Note: the PDK is modified. The flow below ran on IHP SG13G2 with a modified .lib file, in which the cells' delays, pin capacitances and power were randomly rescaled. The results are therefore not those of the original IHP SG13G2. The other PDK files (.lef, .gds, wire RC) are unchanged.

===== config.mk =====
export PLATFORM = ihp-sg13g2
export DESIGN_NAME = alu_reservation_station
export DESIGN_NICKNAME = d
export VERILOG_FILES = /design/src/rtl/alu_reservation_station.sv
export SDC_FILE = /design/constraint.sdc
export NUM_CORES = 1
export LEC_CHECK = 0
export ABC_CLOCK_PERIOD_IN_PS = 7370
export CORE_MARGIN = 20
export CORE_UTILIZATION = 30
export DETAILED_ROUTE_END_ITERATION = 6
export DONT_BUFFER_PORTS = 1
export LIB_FILES = /design/modified/sg13g2_stdcell_typ_1p20V_25C.lib
export PLACE_DENSITY = 0.54
export SLEW_MARGIN = 30
export SYNTH_ARGS = -nofsm -noshare
export SYNTH_HDL_FRONTEND = slang
export SYNTH_SLANG_ARGS = --single-unit

===== constraint.sdc =====
create_clock -name clk -period 7.37 [get_ports clk]
set_clock_uncertainty 0.15 [all_clocks]
set_input_delay 1.8425 -clock clk [delete_from_list [all_inputs] [get_ports clk]]
set_output_delay 1.8425 -clock clk [all_outputs]
set_load 0.005 [all_outputs]

===== src/rtl/alu_reservation_station.sv =====
// -----------------------------------------------------------------------------
// alu_reservation_station
//
// Purpose:
//   ALU reservation station bank for a Tomasulo-style LC-3b datapath. It holds
//   dispatched ALU operations until both source operands are available. It
//   snoops the common data bus (CDB) for pending operands. It issues the
//   lowest-index ready entry to a single-cycle 16-bit ALU. The result sits in a
//   CDB-formatted output register until the downstream CDB arbiter grants the
//   bus, which it signals with 'flush'.
//
// CDB bus format (packed, MSB first): { valid, tag[TAG_W-1:0], data[15:0] }
//
// Ports:
//   clk             in   clock; all state updates on the rising edge
//   reset           in   asynchronous, active-high; clears all state
//   dispatch_valid  in   dispatch request this cycle
//   dispatch_op     in   ALU op (000 ADD, 001 AND, 010 NOT, 011 PASS, 100 LSHF,
//                        101 RSHFL, 110 RSHFA, 111 PASS)
//   dispatch_vj/vk  in   operand values, used when the matching ready bit is 1
//   dispatch_qj/qk  in   producer ROB tags, used when the matching ready bit is 0
//   dispatch_rj/rk  in   operand-ready flags
//   dispatch_dest   in   destination ROB tag
//   full            out  all DEPTH entries busy (combinational from busy bits)
//   cdb_in          in   CDB broadcast from the arbiter output
//   flush           in   arbiter grant; the result register has been consumed
//   cdb_out         out  registered result toward the arbiter
// -----------------------------------------------------------------------------
module alu_reservation_station #(
    parameter int DEPTH = 3,
    parameter int TAG_W = 3
) (
    input  logic               clk,
    input  logic               reset,
    input  logic               dispatch_valid,
    input  logic [2:0]         dispatch_op,
    input  logic [15:0]        dispatch_vj,
    input  logic [15:0]        dispatch_vk,
    input  logic [TAG_W-1:0]   dispatch_qj,
    input  logic [TAG_W-1:0]   dispatch_qk,
    input  logic               dispatch_rj,
    input  logic               dispatch_rk,
    input  logic [TAG_W-1:0]   dispatch_dest,
    output logic               full,
    input  logic [TAG_W+16:0]  cdb_in,
    input  logic               flush,
    output logic [TAG_W+16:0]  cdb_out
);

    localparam int IDX_W = (DEPTH > 1) ? $clog2(DEPTH) : 1;

    // ALU opcode encodings
    localparam logic [2:0] OP_ADD   = 3'b000;
    localparam logic [2:0] OP_AND   = 3'b001;
    localparam logic [2:0] OP_NOT   = 3'b010;
    localparam logic [2:0] OP_PASS  = 3'b011;
    localparam logic [2:0] OP_LSHF  = 3'b100;
    localparam logic [2:0] OP_RSHFL = 3'b101;
    localparam logic [2:0] OP_RSHFA = 3'b110;

    // Single-cycle 16-bit ALU; arithmetic wraps, shift amount is Vk[3:0].
    // Op 111 is unused by the decoder and behaves as PASS.
    function automatic logic [15:0] alu_calc(
        input logic [2:0]  op,
        input logic [15:0] a,
        input logic [15:0] b
    );
        logic [3:0]  sh;
        logic [15:0] res;
        sh = b[3:0];
        case (op)
            OP_ADD:   res = a + b;
            OP_AND:   res = a & b;
            OP_NOT:   res = ~a;
            OP_PASS:  res = b;
            OP_LSHF:  res = a << sh;
            OP_RSHFL: res = a >> sh;
            OP_RSHFA: res = $unsigned($signed(a) >>> sh);
            default:  res = b;
        endcase
        return res;
    endfunction

    // ---------------------------------------------------------------------
    // Station entry state
    // ---------------------------------------------------------------------
    logic             r_busy [DEPTH];
    logic [2:0]       r_op   [DEPTH];
    logic [15:0]      r_vj   [DEPTH];
    logic [15:0]      r_vk   [DEPTH];
    logic [TAG_W-1:0] r_qj   [DEPTH];
    logic [TAG_W-1:0] r_qk   [DEPTH];
    logic             r_rj   [DEPTH];
    logic             r_rk   [DEPTH];
    logic [TAG_W-1:0] r_dest [DEPTH];

    // Result register (CDB formatted)
    logic             r_res_valid;
    logic [TAG_W-1:0] r_res_tag;
    logic [15:0]      r_res_data;

    // ---------------------------------------------------------------------
    // Combinational decode
    // ---------------------------------------------------------------------
    logic             w_cdb_valid;
    logic [TAG_W-1:0] w_cdb_tag;
    logic [15:0]      w_cdb_data;

    assign w_cdb_valid = cdb_in[TAG_W+16];
    assign w_cdb_tag   = cdb_in[TAG_W+15:16];
    assign w_cdb_data  = cdb_in[15:0];

    logic             w_full;
    logic             w_free_found;
    logic [IDX_W-1:0] w_free_idx;
    logic             w_ready_any;
    logic [IDX_W-1:0] w_issue_idx;
    logic             w_dispatch;
    logic             w_issue;
    logic [15:0]      w_alu_result;
    logic             w_byp_j;
    logic             w_byp_k;

    // Full flag and lowest-index free entry; a downward scan leaves the lowest hit
    always_comb begin
        w_full       = 1'b1;
        w_free_found = 1'b0;
        w_free_idx   = '0;
        for (int i = DEPTH - 1; i >= 0; i--) begin
            if (!r_busy[i]) begin
                w_full       = 1'b0;
                w_free_found = 1'b1;
                w_free_idx   = IDX_W'(i);
            end else begin
                w_full = w_full;
            end
        end
    end

    // Lowest-index ready entry; readiness reflects only state at cycle start,
    // so operands snooped this cycle do not make an entry ready until the next
    always_comb begin
        w_ready_any = 1'b0;
        w_issue_idx = '0;
        for (int i = DEPTH - 1; i >= 0; i--) begin
            if (r_busy[i] && r_rj[i] && r_rk[i]) begin
                w_ready_any = 1'b1;
                w_issue_idx = IDX_W'(i);
            end else begin
                w_ready_any = w_ready_any;
            end
        end
    end

    assign full = w_full;

    // Dispatch only looks at full at cycle start: an entry freed by an issue
    // in the same cycle is not reused until the following cycle.
    assign w_dispatch = dispatch_valid && !w_full && w_free_found;

    // Issue needs an empty result register, or one being drained this cycle
    assign w_issue = w_ready_any && (!r_res_valid || flush);

    assign w_alu_result = alu_calc(r_op[w_issue_idx], r_vj[w_issue_idx], r_vk[w_issue_idx]);

    // Dispatch-cycle bypass: an operand whose producer broadcasts right now
    // is captured directly instead of waiting for a snoop that would miss it
    assign w_byp_j = !dispatch_rj && w_cdb_valid && (dispatch_qj == w_cdb_tag);
    assign w_byp_k = !dispatch_rk && w_cdb_valid && (dispatch_qk == w_cdb_tag);

    // ---------------------------------------------------------------------
    // Sequential state
    // ---------------------------------------------------------------------

    // Entry table: snoop capture, issue release and dispatch allocation
    always_ff @(posedge clk or posedge reset) begin
        if (reset) begin
            for (int i = 0; i < DEPTH; i++) begin
                r_busy[i] <= 1'b0;
                r_op[i]   <= 3'b000;
                r_vj[i]   <= 16'h0000;
                r_vk[i]   <= 16'h0000;
                r_qj[i]   <= '0;
                r_qk[i]   <= '0;
                r_rj[i]   <= 1'b0;
                r_rk[i]   <= 1'b0;
                r_dest[i] <= '0;
            end
        end else begin
            // One broadcast can satisfy both operands of many entries
            for (int i = 0; i < DEPTH; i++) begin
                if (r_busy[i] && w_cdb_valid) begin
                    if (!r_rj[i] && (r_qj[i] == w_cdb_tag)) begin
                        r_vj[i] <= w_cdb_data;
                        r_rj[i] <= 1'b1;
                    end
                    if (!r_rk[i] && (r_qk[i] == w_cdb_tag)) begin
                        r_vk[i] <= w_cdb_data;
                        r_rk[i] <= 1'b1;
                    end
                end
            end

            if (w_issue) begin
                r_busy[w_issue_idx] <= 1'b0;
            end

            // The allocated entry is free at cycle start, so it never
            // collides with the issuing entry or with a snoop update
            if (w_dispatch) begin
                r_busy[w_free_idx] <= 1'b1;
                r_op[w_free_idx]   <= dispatch_op;
                r_qj[w_free_idx]   <= dispatch_qj;
                r_qk[w_free_idx]   <= dispatch_qk;
                r_dest[w_free_idx] <= dispatch_dest;
                r_rj[w_free_idx]   <= dispatch_rj | w_byp_j;
                r_rk[w_free_idx]   <= dispatch_rk | w_byp_k;
                r_vj[w_free_idx]   <= w_byp_j ? w_cdb_data : dispatch_vj;
                r_vk[w_free_idx]   <= w_byp_k ? w_cdb_data : dispatch_vk;
            end
        end
    end

    // Result register: a new issue wins over flush, flush alone empties it
    always_ff @(posedge clk or posedge reset) begin
        if (reset) begin
            r_res_valid <= 1'b0;
            r_res_tag   <= '0;
            r_res_data  <= 16'h0000;
        end else if (w_issue) begin
            r_res_valid <= 1'b1;
            r_res_tag   <= r_dest[w_issue_idx];
            r_res_data  <= w_alu_result;
        end else if (flush) begin
            r_res_valid <= 1'b0;
            r_res_tag   <= '0;
            r_res_data  <= 16'h0000;
        end else begin
            r_res_valid <= r_res_valid;
            r_res_tag   <= r_res_tag;
            r_res_data  <= r_res_data;
        end
    end

    assign cdb_out = {r_res_valid, r_res_tag, r_res_data};

endmodule


===== ihp-sg13g2_excerpts/config.mk =====
# Excerpt of ihp-sg13g2/config.mk
# A value set with ?= is a default, which the design's own settings replace.
export DONT_USE_CELLS += \
sg13g2_lgcp_1 \
sg13g2_sighold \
sg13g2_slgcp_1 \
sg13g2_dfrbp_2
export IO_PLACER_V ?= Metal2
export IO_PLACER_H ?= Metal3
export CORE_MARGIN ?= 17.5
export PLACE_DENSITY ?= 0.65
export MIN_ROUTING_LAYER    ?= Metal2
export MAX_ROUTING_LAYER    ?= Metal5

===== ihp-sg13g2_excerpts/tech.lef =====
# Excerpt of ihp-sg13g2/lef/sg13g2_tech.lef
LAYER Metal2
  TYPE ROUTING ;
  DIRECTION VERTICAL ;
  PITCH 0.48 ;
  WIDTH 0.20 ;
END Metal2
LAYER Metal3
  TYPE ROUTING ;
  DIRECTION HORIZONTAL ;
  PITCH 0.42 ;
  WIDTH 0.20 ;
END Metal3
LAYER Metal4
  TYPE ROUTING ;
  DIRECTION VERTICAL ;
  PITCH 0.48 ;
  WIDTH 0.20 ;
END Metal4
LAYER Metal5
  TYPE ROUTING ;
  DIRECTION HORIZONTAL ;
  PITCH 0.42 ;
  WIDTH 0.20 ;
END Metal5
# Excerpt of ihp-sg13g2/lef/sg13g2_stdcell.lef
SITE CoreSite
  CLASS CORE ;
  SIZE 0.48 BY 3.78 ;
END CoreSite

===== ihp-sg13g2_excerpts/setRC.tcl =====
# Excerpt of ihp-sg13g2/setRC.tcl
# kohm/um and pF/um, for estimates until the routed wires are extracted.
set_layer_rc -layer Metal2 -resistance 2.53519E-03 -capacitance 1.69121E-04
set_layer_rc -layer Metal3 -resistance 1.54329E-03 -capacitance 1.82832E-04
set_layer_rc -layer Metal4 -resistance 6.31424E-04 -capacitance 1.66454E-04
set_layer_rc -layer Metal5 -resistance 6.84051E-04 -capacitance 8.57431E-05
set_wire_rc -signal -resistance 2.07259E-03 -capacitance 1.73072E-04
set_wire_rc -clock -resistance 2.48603E-03 -capacitance 1.44812E-04

===== ihp-sg13g2_excerpts/modified/cells.lib =====
/* modified .lib: these are not the original PDK's values */
/* An excerpt, not the whole library; the values are the modified ones that the flow read. Cells:
   for some kinds of gate, the type with the most total area after synthesis of the first run. Some
   cells of the worst setup path after layout of the first run are included. Delay tables are given
   for some arcs of that path, cut to the rows and columns near its slews and loads. Of an arc's
   conditions, only those that set its delay on the path are kept. Further tables are examples, with
   their first few index points only. Other cells, attributes and tables are omitted. */
/* /design/modified/sg13g2_stdcell_typ_1p20V_25C.lib (modified) */
library (sg13g2_stdcell_typ_1p20V_25C) {
  delay_model : table_lookup;
  capacitive_load_unit (1,pf);
  leakage_power_unit : "1pW";
  time_unit : "1ns";
  voltage_unit : "1V";
  nom_voltage : 1.2;
  power_lut_template (POWER_7x7ds1) {
    variable_1 : input_transition_time;
    variable_2 : total_output_net_capacitance;
  }
  lu_table_template (TIMING_DELAY_7x7ds1) {
    variable_1 : input_net_transition;
    variable_2 : total_output_net_capacitance;
  }
  power_lut_template (passive_POWER_7x1ds1) {
    variable_1 : input_transition_time;
  }
  cell (sg13g2_a21oi_1) {
    area : 9.072;
    cell_leakage_power : 214.072;
    pin (Y) {
      direction : "output";
      function : "!((A1*A2)+B1)";
      max_capacitance : 0.3;
      timing () {
        related_pin : "A2";
        timing_sense : negative_unate;
        timing_type : combinational;
        cell_fall (TIMING_DELAY_7x7ds1) {
          index_1 ("0.174, 0.3294");
          index_2 ("0.001, 0.0234");
          values ( \
            "0.0859685, 0.195448", \
            "0.110719, 0.245582" \
          );
        }
      }
    }
    pin (A1) {
      direction : "input";
      capacitance : 0.00310434;
    }
    pin (A2) {
      direction : "input";
      capacitance : 0.00314097;
    }
    pin (B1) {
      direction : "input";
      capacitance : 0.00296464;
    }
  }
  cell (sg13g2_and2_1) {
    area : 9.072;
    cell_leakage_power : 345.401;
    pin (X) {
      direction : "output";
      function : "(A*B)";
      max_capacitance : 0.3;
      timing () {
        related_pin : "A";
        timing_sense : positive_unate;
        timing_type : combinational;
        cell_rise (TIMING_DELAY_7x7ds1) {
          index_1 ("0.0186, 0.0966, 0.174");
          index_2 ("0.001, 0.0234");
          values ( \
            "0.0682864, 0.139134", \
            "0.101442, 0.173292", \
            "0.123199, 0.195901" \
          );
        }
      }
    }
    pin (A) {
      direction : "input";
      capacitance : 0.00287309;
    }
    pin (B) {
      direction : "input";
      capacitance : 0.00286582;
    }
  }
  cell (sg13g2_buf_1) {
    area : 7.2576;
    cell_leakage_power : 162.166;
    pin (X) {
      direction : "output";
      function : "A";
      max_capacitance : 0.3;
      timing () {
        related_pin : "A";
        timing_sense : positive_unate;
        timing_type : combinational;
        cell_rise (TIMING_DELAY_7x7ds1) {
          index_1 ("0.0966, 0.174, 0.3294, 0.6408");
          index_2 ("0.001, 0.0234, 0.039, 0.0648");
          values ( \
            "0.115334, 0.207427, 0.268096, 0.367919", \
            "0.144265, 0.237383, 0.297937, 0.397928", \
            "0.184742, 0.281759, 0.342199, 0.441738", \
            "0.239158, 0.346121, 0.406043, 0.505455" \
          );
        }
      }
    }
    pin (A) {
      direction : "input";
      capacitance : 0.00301031;
    }
  }
  cell (sg13g2_dfrbpq_1) {
    area : 48.9888;
    cell_leakage_power : 816.826;
    pin (Q) {
      direction : "output";
      function : "IQ";
      max_capacitance : 0.3;
      timing () {
        related_pin : "CLK";
        timing_sense : non_unate;
        timing_type : rising_edge;
        cell_rise (TIMING_DELAY_7x7ds1) {
          index_1 ("0.0186, 0.0966, 0.174");
          index_2 ("0.0234, 0.039, 0.0648");
          values ( \
            "0.21934, 0.262223, 0.333375", \
            "0.257105, 0.300103, 0.3709", \
            "0.282398, 0.325384, 0.39617" \
          );
        }
      }
    }
    pin (CLK) {
      direction : "input";
      capacitance : 0.00318513;
      internal_power () {
        rise_power (passive_POWER_7x1ds1) {
          index_1 ("0.0186, 0.0966, 0.174");
          values ( \
            "0.00740136, 0.00714254, 0.00716022" \
          );
        }
      }
    }
    pin (D) {
      direction : "input";
      capacitance : 0.00163256;
    }
    pin (RESET_B) {
      direction : "input";
      capacitance : 0.00584966;
    }
    ff (IQ,IQN) {
      clear : "RESET_B'";
      clocked_on : "CLK";
      next_state : "D";
    }
  }
  cell (sg13g2_inv_1) {
    area : 5.4432;
    cell_leakage_power : 110.256;
    pin (Y) {
      direction : "output";
      function : "!(A)";
      max_capacitance : 0.3;
      timing () {
        related_pin : "A";
        timing_sense : negative_unate;
        timing_type : combinational;
        cell_rise (TIMING_DELAY_7x7ds1) {
          index_1 ("0.0186, 0.0966, 0.174");
          index_2 ("0.001, 0.0234, 0.039");
          values ( \
            "0.0187139, 0.0772562, 0.116605", \
            "0.0362484, 0.115915, 0.156831", \
            "0.045008, 0.146537, 0.192226" \
          );
        }
      }
    }
    pin (A) {
      direction : "input";
      capacitance : 0.00278143;
    }
  }
  cell (sg13g2_mux2_1) {
    area : 18.144;
    cell_leakage_power : 480.361;
    pin (X) {
      direction : "output";
      function : "(!S*A0)+(S*A1)";
      max_capacitance : 0.3;
      timing () {
        related_pin : "S";
        timing_sense : positive_unate;
        timing_type : combinational;
        when : "(!A0 * A1)";
        cell_fall (TIMING_DELAY_7x7ds1) {
          index_1 ("0.174, 0.3294");
          index_2 ("0.001, 0.0234");
          values ( \
            "0.218536, 0.310261", \
            "0.264413, 0.360736" \
          );
        }
      }
      internal_power () {
        related_pin : "S";
        rise_power (POWER_7x7ds1) {
          index_1 ("0.0186, 0.0966");
          index_2 ("0.001, 0.0234");
          values ( \
            "0.00662604, 0.00690388", \
            "0.00655936, 0.00682311" \
          );
        }
      }
    }
    pin (A0) {
      direction : "input";
      capacitance : 0.00361472;
    }
    pin (A1) {
      direction : "input";
      capacitance : 0.00374999;
    }
    pin (S) {
      direction : "input";
      capacitance : 0.0065654;
    }
  }
  cell (sg13g2_nand2_1) {
    area : 7.2576;
    cell_leakage_power : 106.432;
    pin (Y) {
      direction : "output";
      function : "!(A*B)";
      max_capacitance : 0.3;
    }
    pin (A) {
      direction : "input";
      capacitance : 0.00300137;
    }
    pin (B) {
      direction : "input";
      capacitance : 0.00309724;
    }
  }
  cell (sg13g2_nand3_1) {
    area : 9.072;
    pin (Y) {
      direction : "output";
      function : "!(A*B*C)";
      max_capacitance : 0.3;
      timing () {
        related_pin : "A";
        timing_sense : negative_unate;
        timing_type : combinational;
        cell_fall (TIMING_DELAY_7x7ds1) {
          index_1 ("0.0966, 0.174");
          index_2 ("0.039, 0.0648");
          values ( \
            "0.397663, 0.594748", \
            "0.445151, 0.642605" \
          );
        }
      }
    }
    pin (A) {
      direction : "input";
      capacitance : 0.00299496;
    }
    pin (B) {
      direction : "input";
      capacitance : 0.00312987;
    }
    pin (C) {
      direction : "input";
      capacitance : 0.00309834;
    }
  }
  cell (sg13g2_nor2_1) {
    area : 7.2576;
    cell_leakage_power : 184.919;
    pin (Y) {
      direction : "output";
      function : "!(A+B)";
      max_capacitance : 0.3;
      timing () {
        related_pin : "B";
        timing_sense : negative_unate;
        timing_type : combinational;
        cell_fall (TIMING_DELAY_7x7ds1) {
          index_1 ("0.0966, 0.174");
          index_2 ("0.001, 0.0234");
          values ( \
            "0.0578833, 0.160507", \
            "0.0730884, 0.20657" \
          );
        }
      }
      internal_power () {
        related_pin : "B";
        rise_power (POWER_7x7ds1) {
          index_1 ("0.0186, 0.0966");
          index_2 ("0.001, 0.0234, 0.039");
          values ( \
            "0.00182498, 0.00216632, 0.00216837", \
            "0.00175682, 0.00195938, 0.0019884" \
          );
        }
      }
    }
    pin (A) {
      direction : "input";
      capacitance : 0.00340556;
    }
    pin (B) {
      direction : "input";
      capacitance : 0.00326935;
    }
  }
  cell (sg13g2_o21ai_1) {
    area : 9.072;
    cell_leakage_power : 192.493;
    pin (Y) {
      direction : "output";
      function : "!((A1+A2)*B1)";
      max_capacitance : 0.3;
      timing () {
        related_pin : "A1";
        timing_sense : negative_unate;
        timing_type : combinational;
        cell_rise (TIMING_DELAY_7x7ds1) {
          index_1 ("0.0966, 0.174, 0.3294");
          index_2 ("0.001, 0.0234, 0.039");
          values ( \
            "0.130627, 0.350764, 0.498231", \
            "0.156021, 0.388758, 0.536765", \
            "0.192047, 0.458294, 0.612515" \
          );
        }
      }
    }
    pin (A1) {
      direction : "input";
      capacitance : 0.0043493;
    }
    pin (A2) {
      direction : "input";
      capacitance : 0.00430937;
    }
    pin (B1) {
      direction : "input";
      capacitance : 0.00414042;
    }
  }
  cell (sg13g2_or2_1) {
    area : 9.072;
    cell_leakage_power : 199.917;
    pin (X) {
      direction : "output";
      function : "(A+B)";
      max_capacitance : 0.3;
      timing () {
        related_pin : "A";
        timing_sense : positive_unate;
        timing_type : combinational;
        cell_rise (TIMING_DELAY_7x7ds1) {
          index_1 ("0.0186, 0.0966, 0.174");
          index_2 ("0.001, 0.0234");
          values ( \
            "0.0597487, 0.129681", \
            "0.0991422, 0.16963", \
            "0.124547, 0.195956" \
          );
        }
      }
    }
    pin (A) {
      direction : "input";
      capacitance : 0.00227125;
    }
    pin (B) {
      direction : "input";
      capacitance : 0.00211335;
    }
  }
  cell (sg13g2_xnor2_1) {
    area : 14.5152;
    cell_leakage_power : 514.185;
    pin (Y) {
      direction : "output";
      function : "!(A^B)";
      max_capacitance : 0.3;
      timing () {
        related_pin : "A";
        timing_sense : non_unate;
        timing_type : combinational;
        cell_rise (TIMING_DELAY_7x7ds1) {
          index_1 ("0.0186, 0.0966");
          index_2 ("0.001, 0.0234");
          values ( \
            "0.0522203, 0.178958", \
            "0.0786603, 0.20984" \
          );
        }
      }
    }
    pin (A) {
      direction : "input";
      capacitance : 0.00539692;
    }
    pin (B) {
      direction : "input";
      capacitance : 0.00488478;
    }
  }
}

# results with the modified .lib
Yosys cells after proc, flatten, opt, wreduce, memory -nomap -nowiden

Cells that the tools add are included.

Bitwise gates (word level): 9
Mux-type cells: 82
Reduce and logical (&&, ||, !) cells: 37
Shift-type cells: 3
Add/subtract/negate cells: 1
Magnitude comparators: 4
Equal/unequal tests: 13

Operator list:

| cell               | count |
|---|---|
| $mux 16            | 21 |
| $bwmux 48          | 2 |
| $mux 48            | 2 |
| $pmux 16 s6        | 1 |
| $bmux 16 s2        | 2 |
| $bwmux 9           | 4 |
| $mux 3             | 11 |
| $demux 16 s2       | 1 |
| $mux 1             | 25 |
| $eq 3x3->1         | 8 |
| $logic_and 1x1->1  | 24 |
| $add 16x16->16     | 1 |
| $and 16x16->16     | 1 |
| $not 16->16        | 1 |
| $shl 16x4->16      | 1 |
| $shr 16x4->16      | 1 |
| $sshr 16x4->16     | 1 |
| $bmux 3 s2         | 2 |
| $mux 2             | 6 |
| $logic_not 1->1    | 10 |
| $eq 3x3->1 const B | 3 |
| $bwmux 3           | 2 |
| $demux 3 s2        | 1 |
| $ge 3x3->1 const B | 2 |
| 12 further kinds   | 16 |

Output and inout bits: 21
Word-level logic and storage cells: 179
Register bits: 161
Bits of input ports: 70

Logic depth before layout (Yosys ltp)

Gate-level depths: netlist of the first run.

Depth in word-level cells: 15
Depth in mapped cells: 19
Gate-level depth less buffers: 12

Worst setup path after synthesis of the first run

Ideal clock, no wire load.

Kind: in2reg
Start: input cdb_in[16]
End: register r_vj[0] (netlist bit)
Path buffers: 3
Library setup time: 0.137 ns
Slack: 3.552 ns
Stages on the path: 8
Data arrival time: 3.531 ns
Data required time: 7.083 ns
Path through: buf_1 > xor2_1 > nor4_1 > nand2b_1 > buf_1 > buf_1 > nor2_1 > nor3_1

Longest elaborated chain between the ends: 6
Elaborated cells between the ends (all ways): 9
Classes of those cells: 2 x eq/ne; 5 x mux; 2 x reduce/logical

RTL lines:

| item                           | line | text |
|---|---|---|
| start: declaration             | 45   | `input logic [TAG_W+16:0] cdb_in,` |
| $eq 3x3->1                     | 193  | `if (!r_rj[i] && (r_qj[i] == w_cdb_tag)) begin` |
| $logic_and 1x1->1              | 193  |  |
| $mux 16                        | 193  |  |
| $mux 16                        | 192  | `if (r_busy[i] && w_cdb_valid) begin` |
| $bwmux 48                      | 218  | `r_vj[w_free_idx] <= w_byp_j ? w_cdb_data : dispatch_vj;` |
| $mux 48 (*)                    | 210  | `if (w_dispatch) begin` |
| end signal: indexed assignment | 194  | `r_vj[i] <= w_cdb_data;` |
| end signal: indexed assignment | 218  |  |
| end: declaration               | 89   | `logic [15:0] r_vj [DEPTH];` |

Every way passes the cells marked *; elsewhere a longest branch is shown, timed or not.
A chain may end at the register's enable or synchronous reset.

Final worst setup path of the first run

Start: register r_busy[2] (netlist bit)
End: register r_res_data[13]

Longest elaborated chain between the ends: 10
Elaborated cells between the ends (all ways): 30
Classes of those cells: 1 x add/sub; 5 x eq/ne; 3 x shift; 13 x mux; 3 x bitwise; 5 x reduce/logical

RTL lines:

| item                                                                  | line | text |
|---|---|---|
| start: declaration                                                    | 87   | `logic r_busy [DEPTH];` |
| start signal: indexed assignment                                      | 179  | `r_busy[i] <= 1'b0;` |
| start signal: indexed assignment                                      | 205  | `r_busy[w_issue_idx] <= 1'b0;` |
| start signal: indexed assignment                                      | 211  | `r_busy[w_free_idx] <= 1'b1;` |
| $logic_and 1x1->1 (*) (2 in series)                                   | 146  | `if (r_busy[i] && r_rj[i] && r_rk[i]) begin` |
| $mux 2                                                                | 146  |  |
| $not 2->3 (implied by the code)                                       | 164  | `assign w_alu_result = alu_calc(r_op[w_issue_idx], r_vj[w_issue_idx], r_vk[w_issue_idx]);` |
| $bmux 16 s2 or $bmux 3 s2 (tied branches)                             | 164  |  |
| $mux 16 (implied by the code) or $mux 3 (tied branches) (2 in series) | 164  |  |
| $add 16x16->16, or another cell as far along                          | 72   | `OP_ADD: res = a + b;` |
| $pmux 16 s6                                                           | 71   | `case (op)` |
| $mux 16                                                               | 230  | `end else if (w_issue) begin` |
| end signal: assignment                                                | 233  | `r_res_data <= w_alu_result;` |
| end signal: assignment                                                | 241  | `r_res_data <= r_res_data;` |
| end: declaration                                                      | 100  | `logic [15:0] r_res_data;` |

Every way passes the cells marked *; elsewhere a longest branch is shown, timed or not. The select of a mux whose other input is x is not followed.

Cells and area after synthesis of the first run, for the excerpt's cell types

Cells by type:

| cell                          | count | area of all instances (um2) |
|---|---|---|
| dfrbpq_1                      | 161   | 7887.2 |
| nor2_1                        | 350   | 2540.2 |
| mux2_1                        | 68    | 1233.8 |
| o21ai_1                       | 125   | 1134.0 |
| a21oi_1                       | 63    | 571.5 |
| buf_1                         | 76    | 551.6 |
| nand2_1                       | 72    | 522.5 |
| xnor2_1                       | 24    | 348.4 |
| nand3_1                       | 26    | 235.9 |
| and2_1                        | 25    | 226.8 |
| or2_1                         | 16    | 145.2 |
| inv_1                         | 17    | 92.5 |
| types not in the excerpt (24) | 420   | 5127.9 |
| total                         | 1443  | 20617.4 |

Slew, load and delay along the final worst setup path of the first run

Loads are pin plus wire capacitance. Wire resistance can move a delay away from a plain table lookup.

Kind: reg2reg
Launch clock arrival: 0.6205 ns

Arcs:

| cell     | timing arc | edges      | wire delay to the input (ns) | input transition (ns) | fanout | output load (pF) | cell delay (ns) |
|---|---|---|---|---|---|---|---|
| dfrbpq_1 | CLK->Q     | rise->rise | 0.0000                       | 0.0416                | 8      | 0.0409           | 0.2780 |
| nand3_1  | A->Y       | rise->fall | 0.0007                       | 0.1689                | 8      | 0.0587           | 0.5917 |
| buf_1    | A->X       | fall->fall | 0.0012                       | 0.6319                | 6      | 0.0292           | 0.3458 |
| buf_1    | A->X       | fall->fall | 0.0001                       | 0.1434                | 7      | 0.0364           | 0.2556 |
| a22oi_1  | B2->Y      | fall->rise | 0.0006                       | 0.1648                | 2      | 0.0166           | 0.1877 |
| buf_1    | A->X       | rise->rise | 0.0004                       | 0.1831                | 8      | 0.0482           | 0.3358 |
| buf_1    | A->X       | rise->rise | 0.0010                       | 0.2802                | 6      | 0.0337           | 0.3074 |
| buf_1    | A->X       | rise->rise | 0.0002                       | 0.1998                | 7      | 0.0600           | 0.3863 |
| buf_1    | A->X       | rise->rise | 0.0007                       | 0.3455                | 8      | 0.0485           | 0.3816 |
| nand2_1  | B->Y       | rise->fall | 0.0005                       | 0.2820                | 5      | 0.0266           | 0.3163 |
| mux2_1   | S->X       | fall->fall | 0.0001                       | 0.2664                | 1      | 0.0040           | 0.2584 |
| a22oi_1  | B1->Y      | fall->rise | 0.0000                       | 0.0547                | 1      | 0.0075           | 0.1037 |
| nor2_1   | B->Y       | rise->fall | 0.0001                       | 0.1073                | 2      | 0.0110           | 0.1074 |
| o21ai_1  | A1->Y      | fall->rise | 0.0001                       | 0.1201                | 1      | 0.0103           | 0.2308 |
| a21oi_1  | A2->Y      | rise->fall | 0.0002                       | 0.1882                | 1      | 0.0041           | 0.1036 |
| a21oi_1  | B1->Y      | fall->rise | 0.0000                       | 0.0705                | 1      | 0.0049           | 0.0815 |
| o21ai_1  | B1->Y      | rise->fall | 0.0000                       | 0.0723                | 1      | 0.0025           | 0.0715 |

Data arrival time: 4.9697 ns
Data required time: 7.7231 ns
Slack: 2.7534 ns

# results with the modified .lib
==> flow_metrics.py, run 1 <==
metrics = {
    "detailed_routing": {
        "ant_nets": 0,
        "metal4WireLength_microns": 1320,
        "num_vias": 10600,
        "totalWireLength_microns": 53100,
        "wl_per_cell_microns": 35.1,
        "dr_wl_metal3_microns": 26000,
        "wl_metal2_microns": 25700,
        "viasPerCell": 7.03,
        "drc": 0,
        "dr.pass1.iters": 5,
        "drt_iter0_markers": 634,
    },
    "timing": {
        "fin_crit_ns": 4.62,
        "maxSlewViolCount": 0,
        "timing.setup.tns_ns": 0,
        "max_freq_mhz": 217,
        "fin_crit_sh": 0.626,
        "max-slew-margin-rel": 0.636,
        "drv_fanout": 1,
        "setup_viol": 0,
        "rsz0062_at_grt": "false",
        "hold_viol": 0,
        "worst_slew_pin_slew_ns": 0.912,
    },
    "yosys": {
        "yosys_register_bits": 161,
        "synth_nets": 1513,
        "synthCells": 1443,
        "synth_area_leaders": "dfrbpq_1 (38%), nor2_1 (12%), mux2_1 (6.0%)",
        "synth-seq-area-share": 0.383,
        "syn_area_per_cell_sq_um": 14.3,
        "ys_types": 36,
        "ys_warn_count": 1,
        "synth.top_cell.area_share": 0.383,
        "syn_area_sq_mm": 0.0206,
        "yosys.area.top_type": "dfrbpq_1",
    },
    "global_route": {
        "grt_antenna_before_repair": 0,
        "first_global_vias": 10700,
        "grt.overflow.total": 0,
        "grt_pass1_wl_microns": 78700,
        "grt_max_degree": 22,
        "gr-usage-all-layers": 0.0755,
    },
    "clock_tree": {
        "postCtsResizedCells": 0,
        "postCtsSetupBuffers": 0,
        "clkTransAtPathRegs_ns": 0.04,
        "insertion_delay_ns": 0.63,
        "cts_num_sinks": 161,
        "cts_tree": "done",
        "postCtsHoldBufs": 0,
        "htree_levels": 5,
        "cts-buffers-inserted": 49,
        "clockRootBuffer": "buf_8",
        "cts_buffer_depth": 3,
    },
    "critical_path": {
        "reg2reg_depth": 16,
        "rr_startpoint": "r_busy[2]",
        "crit_family": "buffers and inverters",
        "crit_chain": "nand3_1 -> buf_1 -> buf_1 -> a22oi_1 -> buf_1 -> buf_1 -> buf_1 -> buf_1 -> nand2_1 -> mux2_1 -> a22oi_1 -> nor2_1 -> o21ai_1 -> a21oi_1 -> a21oi_1 -> o21ai_1",
        "worstPathArrival_ns": 4.97,
        "cp_common_cell": "buf_1",
        "r2r-end": "r_res_data[13]",
        "crit_slowest_cell": "nand3_1",
        "startpoint": "r_busy[2]",
        "slowest_delay_ns": 0.59,
        "cp.required_ns": 7.72,
        "crit_type": "flop to flop",
        "endpoint_kind": "flop",
        "critical_path_depth": 16,
        "critPathCapture": "r_res_data[13]",
        "path_buf_inv": 6,
        "r2r_setup_slack_ns": 2.75,
        "startpoint_type": "flop",
        "worst-path-max-fanout": 8,
    },
    "final_layout": {
        "area_growth_pct": 6.60,
        "antenna_cells": 0,
        "layout_commonest_cell": "nor2_1",
        "finalNetCount": 1582,
        "fin_area_sq_mm": 0.0220,
        "mostFrequentLayoutCells": "nor2_1 (350), dfrbpq_1 (161), buf_1 (152), o21ai_1 (125), nor3_1 (120)",
        "drive_above_1_share": 0.0450,
    },
    "status": {
        "status": "finished with violations",
        "violations": "fanout limit",
    },
    "floorplan": {
        "taps": 0,
        "floorplan.initialDensity": 0.307,
        "die_h_microns": 302,
        "core_region_area_sq_mm": 0.0672,
        "fp.dieArea_sq_mm": 0.0913,
        "die_x_microns": 302,
        "ios": 91,
        "row_count": 68,
    },
    "placed_design": {
        "placed_cell_area_sq_mm": 0.0205,
        "hpwlAfterDp_microns": 42600,
        "gp_congestion": 0.502,
        "port_buffers": 0,
    },
    "min_path": {
        "hp-class": "flop to flop",
    },
    "job": {
        "cap_violations": 0,
    },
}
-- flip-flops by register name, summed over array words and instances, names as in the netlist, 9 cells and up --
signal and cells:
r_vj 48, r_vk 48, r_res_data 16, r_dest 9, r_op 9, r_qj 9
r_qk 9
-- synthesized netlist by cell type, drive strengths merged --
cell and instances:
nand2 74, or4 1, dfrbpq 161, a21o 18, xor2 21, nand3b 14
a22oi 37, inv 17, nor4 10, nor2b 9, a221oi 20, mux4 19
and3 4, or2 16, nand2b 40, nor2 354, mux2 68, and2 25
nor3 123, nand4 36, xnor2 24, o21ai 125, or3 1, buf 135
nand3 26, a21oi 65
-- how the worst min path moves through the flow --
stage / startpoint / end / slack, ns / depth (start not counted)
2_1_floorplan: r_res_data[9] / r_res_data[9] / 0.15 / 2
3_3_place_gp: r_res_data[9] / r_res_data[9] / 0.18 / 2
3_5_place_dp: r_res_data[12] / r_res_data[12] / 0.18 / 2
4_1_cts: r_res_data[12] / r_res_data[12] / 0.20 / 2
5_1_grt: r_res_data[12] / r_res_data[12] / 0.22 / 2
6_report: r_res_data[12] / r_res_data[12] / 0.19 / 2
-- cell families (layout without fill, tap and decap cells) --
family,after synthesis,after routing,synth area share
muxes,87,87,0.0950
xor gates and xnor gates,45,45,0.0317
DFF,161,161,0.383
AOI/OAI and AO/OA,265,265,0.129
buffers and inverters,152,220,0.0658
and+or+nand+nor,733,733,0.296
-- metal layers --
| metal | track usage | vias to the layer above | share of wire |
|---|---|---|---|
| Metal5 | 0 | - | 0.00092 |
| Metal4 | 0.000799 | 4 | 0.025 |
| Metal2 | 0.171 | 5118 | 0.48 |
| Metal1 | - | 5262 | - |
| Metal3 | 0.133 | 235 | 0.49 |
-- tightest hold or removal path: stages, from the launching register on --
cell and delay (ns):
dfrbpq_1 0.19, nand2b_1 0.06, a21oi_1 0.05
-- through the flow --
step                      hold WS, ns   util  cells  worst slack, ns
after CTS                       0.195  0.327   1511             2.87
after global placement          0.181  0.304   1461             2.91
final                           0.185  0.327   1511             2.75
after detailed placement        0.182  0.304   1461             2.84
after global routing            0.220  0.327   1511             2.49
after floorplan                 0.148      -   1443             2.31
-- final cells by class --
class                           count  area [sq um]
Multi-Input combinational cell   1130         11400
Sequential cell                   161          7890
Inverter                           17          92.5
Clock buffer                       50          1510
Timing Repair Buffer              153          1110
Fill cell                        4498         45300
Power of run 1 is not shown: default switching activity piles up to over one toggle a cycle in this logic, so the estimate is an artifact.
==> run 2: changes to the inputs <==
--- a/config.mk
+++ b/config.mk
@@ -5,13 +5,14 @@
 export SDC_FILE = /design/constraint.sdc
 export NUM_CORES = 1
 export LEC_CHECK = 0
-export ABC_CLOCK_PERIOD_IN_PS = 7370
+export ABC_AREA = 1
+export ABC_CLOCK_PERIOD_IN_PS = 4200
 export CORE_MARGIN = 20
 export CORE_UTILIZATION = 30
 export DETAILED_ROUTE_END_ITERATION = 6
 export DONT_BUFFER_PORTS = 1
 export LIB_FILES = /design/modified/sg13g2_stdcell_typ_1p20V_25C.lib
-export PLACE_DENSITY = 0.54
+export PLACE_DENSITY = 0.56
 export SLEW_MARGIN = 30
 export SYNTH_ARGS = -nofsm -noshare
 export SYNTH_HDL_FRONTEND = slang
==> constraint.sdc (replaced) <==
create_clock -name clk -period 4.2 [get_ports clk]
set_clock_uncertainty 0.15 [all_clocks]
set_input_delay 1.05 -clock clk [delete_from_list [all_inputs] [get_ports clk]]
set_output_delay 1.05 -clock clk [all_outputs]
set_load 0.005 [all_outputs]
# results with the modified .lib
==> flow_metrics.py, run 2 <==
metrics = {
    "status": {
        "status": "finished with violations",
        "violations": "fanout limit",
    },
    "floorplan": {
        "die_x_microns": 292,
        "die_h_microns": 292,
        "ios": 91,
        "floorplan.initialDensity": 0.308,
        "fp.dieArea_sq_mm": 0.0851,
        "taps": 0,
        "core_region_area_sq_mm": 0.0618,
        "row_count": 65,
    },
    "timing": {
        "setup_viol": 0,
        "max_freq_mhz": 274,
        "fin_crit_ns": 3.65,
        "worst_slew_pin_slew_ns": 1.04,
        "fin_crit_sh": 0.868,
        "rsz0062_at_grt": "false",
        "max-slew-margin-rel": 0.584,
        "timing.setup.tns_ns": 0,
        "hold_viol": 0,
        "maxSlewViolCount": 0,
        "drv_fanout": 1,
    },
    "clock_tree": {
        "postCtsSetupBuffers": 0,
        "clockRootBuffer": "buf_8",
        "cts_tree": "done",
        "clkTransAtPathRegs_ns": 0.05,
        "postCtsResizedCells": 0,
        "insertion_delay_ns": 0.62,
        "cts_buffer_depth": 3,
        "postCtsHoldBufs": 0,
        "htree_levels": 5,
        "cts_num_sinks": 161,
        "cts-buffers-inserted": 49,
    },
    "yosys": {
        "synth-main-ff-cell": "dfrbpq_1",
        "yosys.area.top_type": "dfrbpq_1",
        "syn_area_sq_mm": 0.0190,
        "ys_top_cells_by_count": "a21oi_1 (166), dfrbpq_1 (161), inv_1 (152)",
        "synth_area_leaders": "dfrbpq_1 (41%), a22oi_1 (8.0%), a21oi_1 (7.9%)",
        "syn_area_per_cell_sq_um": 13.8,
        "synth.top_cell.area_share": 0.415,
        "synthCells": 1375,
        "ys_types": 32,
        "synth-seq-area-share": 0.415,
        "synth.most_common_cell": "a21oi_1",
        "yosys_register_bits": 161,
        "ys_warn_count": 1,
        "synth_nets": 1445,
    },
    "detailed_routing": {
        "viasPerCell": 7.09,
        "dr.pass1.iters": 5,
        "drt_iter0_markers": 736,
        "num_vias": 10400,
        "ant_nets": 0,
        "totalWireLength_microns": 51100,
        "drc": 0,
        "wl_per_cell_microns": 34.8,
    },
    "job": {
        "cap_violations": 0,
    },
    "critical_path": {
        "startpoint": "r_busy[0]",
        "r2r-end": "r_res_data[15]",
        "cp_common_cell": "a21oi_2",
        "worstPathArrival_ns": 4.02,
        "r2r_setup_slack_ns": 0.55,
        "path_buf_inv": 8,
        "cp.required_ns": 4.57,
        "worst-path-max-fanout": 7,
        "crit_type": "flop to flop",
        "startpoint_type": "flop",
        "endpoint_kind": "flop",
        "slowest_delay_ns": 0.36,
        "crit_slowest_cell": "nand3_1",
        "crit_family": "simple AND/OR/NAND/NOR gates",
        "rr_startpoint": "r_busy[0]",
        "reg2reg_depth": 28,
    },
    "global_route": {
        "grt_antenna_before_repair": 0,
        "gr-usage-all-layers": 0.0790,
        "grt.overflow.total": 0,
        "grt_max_degree": 17,
        "first_global_vias": 10600,
        "grt_pass1_wl_microns": 77200,
    },
    "final_layout": {
        "largest_registers": "r_vj x48, r_vk x48, r_res_data x16",
        "layout_commonest_cell": "a21oi_1",
        "area_growth_pct": 7.97,
        "fillCellCount": 4168,
        "antenna_cells": 0,
        "drive_above_1_share": 0.0756,
        "finalNetCount": 1539,
        "mostFrequentLayoutCells": "a21oi_1 (166), dfrbpq_1 (161), inv_1 (151), a22oi_1 (140), buf_1 (140)",
    },
    "placed_design": {
        "gp_congestion": 0.559,
        "port_buffers": 0,
        "hpwlAfterDp_microns": 40400,
    },
    "min_path": {
        "worstHoldPathCells": 2,
        "hp-class": "flop to flop",
        "min_from": "r_dest[7]",
        "min_to": "r_dest[7]",
    },
}
[run 2: cells by family after synthesis]
kind of cell / count (synthesis) / share of synthesized area
DFF: 161 / 0.415
xor gates and xnor gates: 24 / 0.0183
AOI/OAI and AO/OA: 490 / 0.260
buffers and inverters: 257 / 0.101
muxes: 25 / 0.0239
and+or+nand+nor: 418 / 0.182
[run 2: area by class of cell]
cell class                      count  area, sq um  area share
Timing Repair Buffer              145         1060      0.0517
Sequential cell                   161         7890       0.384
Clock buffer                       50         1510      0.0737
Inverter                          155          851      0.0415
Multi-Input combinational cell    957         9210       0.449
[run 2: layer usage]
| metal | track usage | vias up | wire (microns) |
|---|---|---|---|
| Metal5 | 0 | - | 74 |
| Metal4 | 0.00218 | 12 | 2920 |
| Metal3 | 0.126 | 413 | 22700 |
| Metal2 | 0.195 | 5003 | 25300 |
| Metal1 | - | 4985 | - |
[run 2: worst reg2reg max path, delay by kind of cell, from the launching register on]
| family | cells | stage delay (ns) |
|---|---|---|
| and+or+nand+nor | 9 | 1.22 |
| buffers and inverters | 8 | 1.03 |
| AOI/OAI and AO/OA | 11 | 0.89 |
| DFF | 1 | 0.25 |
[run 2: how the worst max path moves through the flow]
stage / end / depth (start not counted) / slack (ns)
after floorplan: r_busy[0] / 1 / 1.34
after global placement: r_res_data[8] / 20 / 0.74
after detailed placement: r_res_data[15] / 28 / 0.60
after CTS: r_res_data[14] / 28 / 0.60
after global routing: r_res_data[14] / 28 / 0.20
final: r_res_data[15] / 28 / 0.55
[run 2: stage by stage]
stage	area [sq um]	std cells	setup WS, ns	util	hold slack [ns]
final	20500	1468	0.553	0.332	0.140
after CTS	20500	1468	0.599	0.332	0.141
after global placement	19000	1418	0.740	0.308	0.125
after floorplan	19000	1375	1.34	-	0.113
after detailed placement	19000	1418	0.596	0.308	0.129
after global routing	20500	1468	0.202	0.332	0.156
Power of run 2 is left out for the same reason.
==> run 3: changes to the inputs <==
--- a/config.mk
+++ b/config.mk
@@ -11,6 +11,7 @@
 export CORE_UTILIZATION = 30
 export DETAILED_ROUTE_END_ITERATION = 6
 export DONT_BUFFER_PORTS = 1
+export GPL_TIMING_DRIVEN = 0
 export LIB_FILES = /design/modified/sg13g2_stdcell_typ_1p20V_25C.lib
 export PLACE_DENSITY = 0.56
 export SLEW_MARGIN = 30
# results with the modified .lib
==> flow_metrics.py, run 3 (synthesis gave the netlist of run 2 again) <==
metrics = {
    "status": {
        "status": "finished with violations",
        "violations": "fanout limit",
    },
    "global_route": {
        "grt_max_degree": 17,
        "first_global_vias": 10800,
        "grt_antenna_before_repair": 0,
        "gr-usage-all-layers": 0.0855,
        "grt_pass1_wl_microns": 81700,
        "grt.overflow.total": 0,
    },
    "detailed_routing": {
        "viasPerCell": 6.99,
        "totalWireLength_microns": 55900,
        "ant_nets": 0,
        "drt_iter0_markers": 805,
        "num_vias": 10800,
        "drc": 0,
        "wl_per_cell_microns": 36.3,
        "dr.pass1.iters": 5,
    },
    "timing": {
        "max_freq_mhz": 252,
        "setup_viol": 0,
        "worst_slew_pin_slew_ns": 0.851,
        "worst_slack_ns": 0.231,
        "max-slew-margin-rel": 0.661,
        "maxSlewViolCount": 0,
        "hold_viol": 0,
        "drv_fanout": 1,
        "fin_crit_sh": 0.945,
        "fin_crit_ns": 3.97,
    },
    "job": {
        "cap_violations": 0,
    },
    "final_layout": {
        "largest_registers": "r_vj x48, r_vk x48, r_res_data x16",
        "antenna_cells": 0,
        "finalCoreUtilization": 0.349,
        "mostFrequentLayoutCells": "buf_1 (178), a21oi_1 (161), dfrbpq_1 (160), inv_1 (150), a22oi_1 (140)",
        "finalNetCount": 1611,
        "fin_area_sq_mm": 0.0215,
        "drive_above_1_share": 0.103,
        "fillCellCount": 4115,
        "area_growth_pct": 13.3,
        "layout_commonest_cell": "buf_1",
    },
    "placed_design": {
        "dp_slack_ns": -1.15,
        "port_buffers": 0,
        "gp_congestion": 0.520,
        "placed_cell_area_sq_mm": 0.0198,
        "hpwlAfterDp_microns": 44500,
    },
    "clock_tree": {
        "clockRootBuffer": "buf_8",
        "htree_levels": 5,
        "insertion_delay_ns": 0.62,
        "cts_tree": "done",
        "cts-buffers-inserted": 49,
        "clkTransAtPathRegs_ns": 0.04,
        "cts_buffer_depth": 3,
        "cts_num_sinks": 161,
    },
    "floorplan": {
        "die_h_microns": 292,
        "die_x_microns": 292,
        "row_count": 65,
        "ios": 91,
        "fp.dieArea_sq_mm": 0.0851,
        "taps": 0,
        "core_region_area_sq_mm": 0.0618,
        "floorplan.initialDensity": 0.308,
    },
    "critical_path": {
        "cp_common_cell": "inv_1",
        "reg2reg_depth": 27,
        "r2r_setup_slack_ns": 0.23,
        "slowest_delay_ns": 0.26,
        "rr_startpoint": "r_busy[0]",
        "crit_type": "flop to flop",
        "worst-path-max-fanout": 8,
        "crit_slowest_cell": "dfrbpq_1",
        "r2r-end": "r_res_data[8]",
        "cp.required_ns": 4.56,
        "startpoint_type": "flop",
        "worstPathArrival_ns": 4.33,
        "endpoint_kind": "flop",
    },
    "min_path": {
        "min_from": "r_dest[7]",
        "worstHoldPathCells": 2,
        "min_to": "r_dest[7]",
        "hp-class": "flop to flop",
    },
}
==> run 3: cell types whose count changed in the layout (fill, tap and decap cells not counted), sizes merged <==
cell	previous run	this run
buf	195	267
==> run 3: area by class of cell <==
class	count	area, sq um	area share
buffer	101	1060	0.0490
clock buffer	50	1510	0.0703
inverter	155	853	0.0396
multi-input combinational	957	9270	0.430
sequential	161	7890	0.366
timing repair buffer	116	956	0.0444
==> run 3: worst max-delay path by stage <==
stage	end	slack, ns	start
after floorplan	r_busy[0]	1.34	reset
after global placement	r_vk[17]	0.42	cdb_in[16]
after detailed placement	r_res_data[0]	-1.15	r_busy[2]
after CTS	r_res_data[1]	0.0003	r_busy[2]
after global routing	r_res_data[8]	-0.01	r_busy[0]
final	r_res_data[8]	0.23	r_busy[0]
==> run 3: critical path, delay by kind of cell, from the launching register on <==
kind	cells	cell delay, ns
simple gates	6	0.83
buf+inv	15	1.82
flops	1	0.26
compound gates	6	0.79
==> run 3: through the flow <==
stage	hold slack (ns)	setup TNS (ns)	std cells
6_report	0.142	0	1540
5_1_grt	0.158	-0.0144	1540
4_1_cts	0.143	0	1530
3_5_place_dp	0.132	-15.95	1478
3_3_place_gp	0.126	0	1375
2_1_floorplan	0.113	0	1375
==> run 3: repair_timing <==
action | in CTS | in global routing
setup endpoints to repair | 19 | 16
setup buffers | 2 | 11
pin swaps | 3 | 6
hold buffers | 0 | 0
gates resized for setup | 25 | 21
==> run 3: per-layer routing <==
metal / wire length [microns] / part of all wire / track usage / vias to the layer above
Metal5: 34 / 0.00061 / 0 / -
Metal4: 3960 / 0.071 / 0.00557 / 8
Metal3: 25100 / 0.45 / 0.138 / 473
Metal2: 26900 / 0.48 / 0.206 / 5122
Metal1: - / - / - / 5157
Power of run 3 is left out for the same reason.
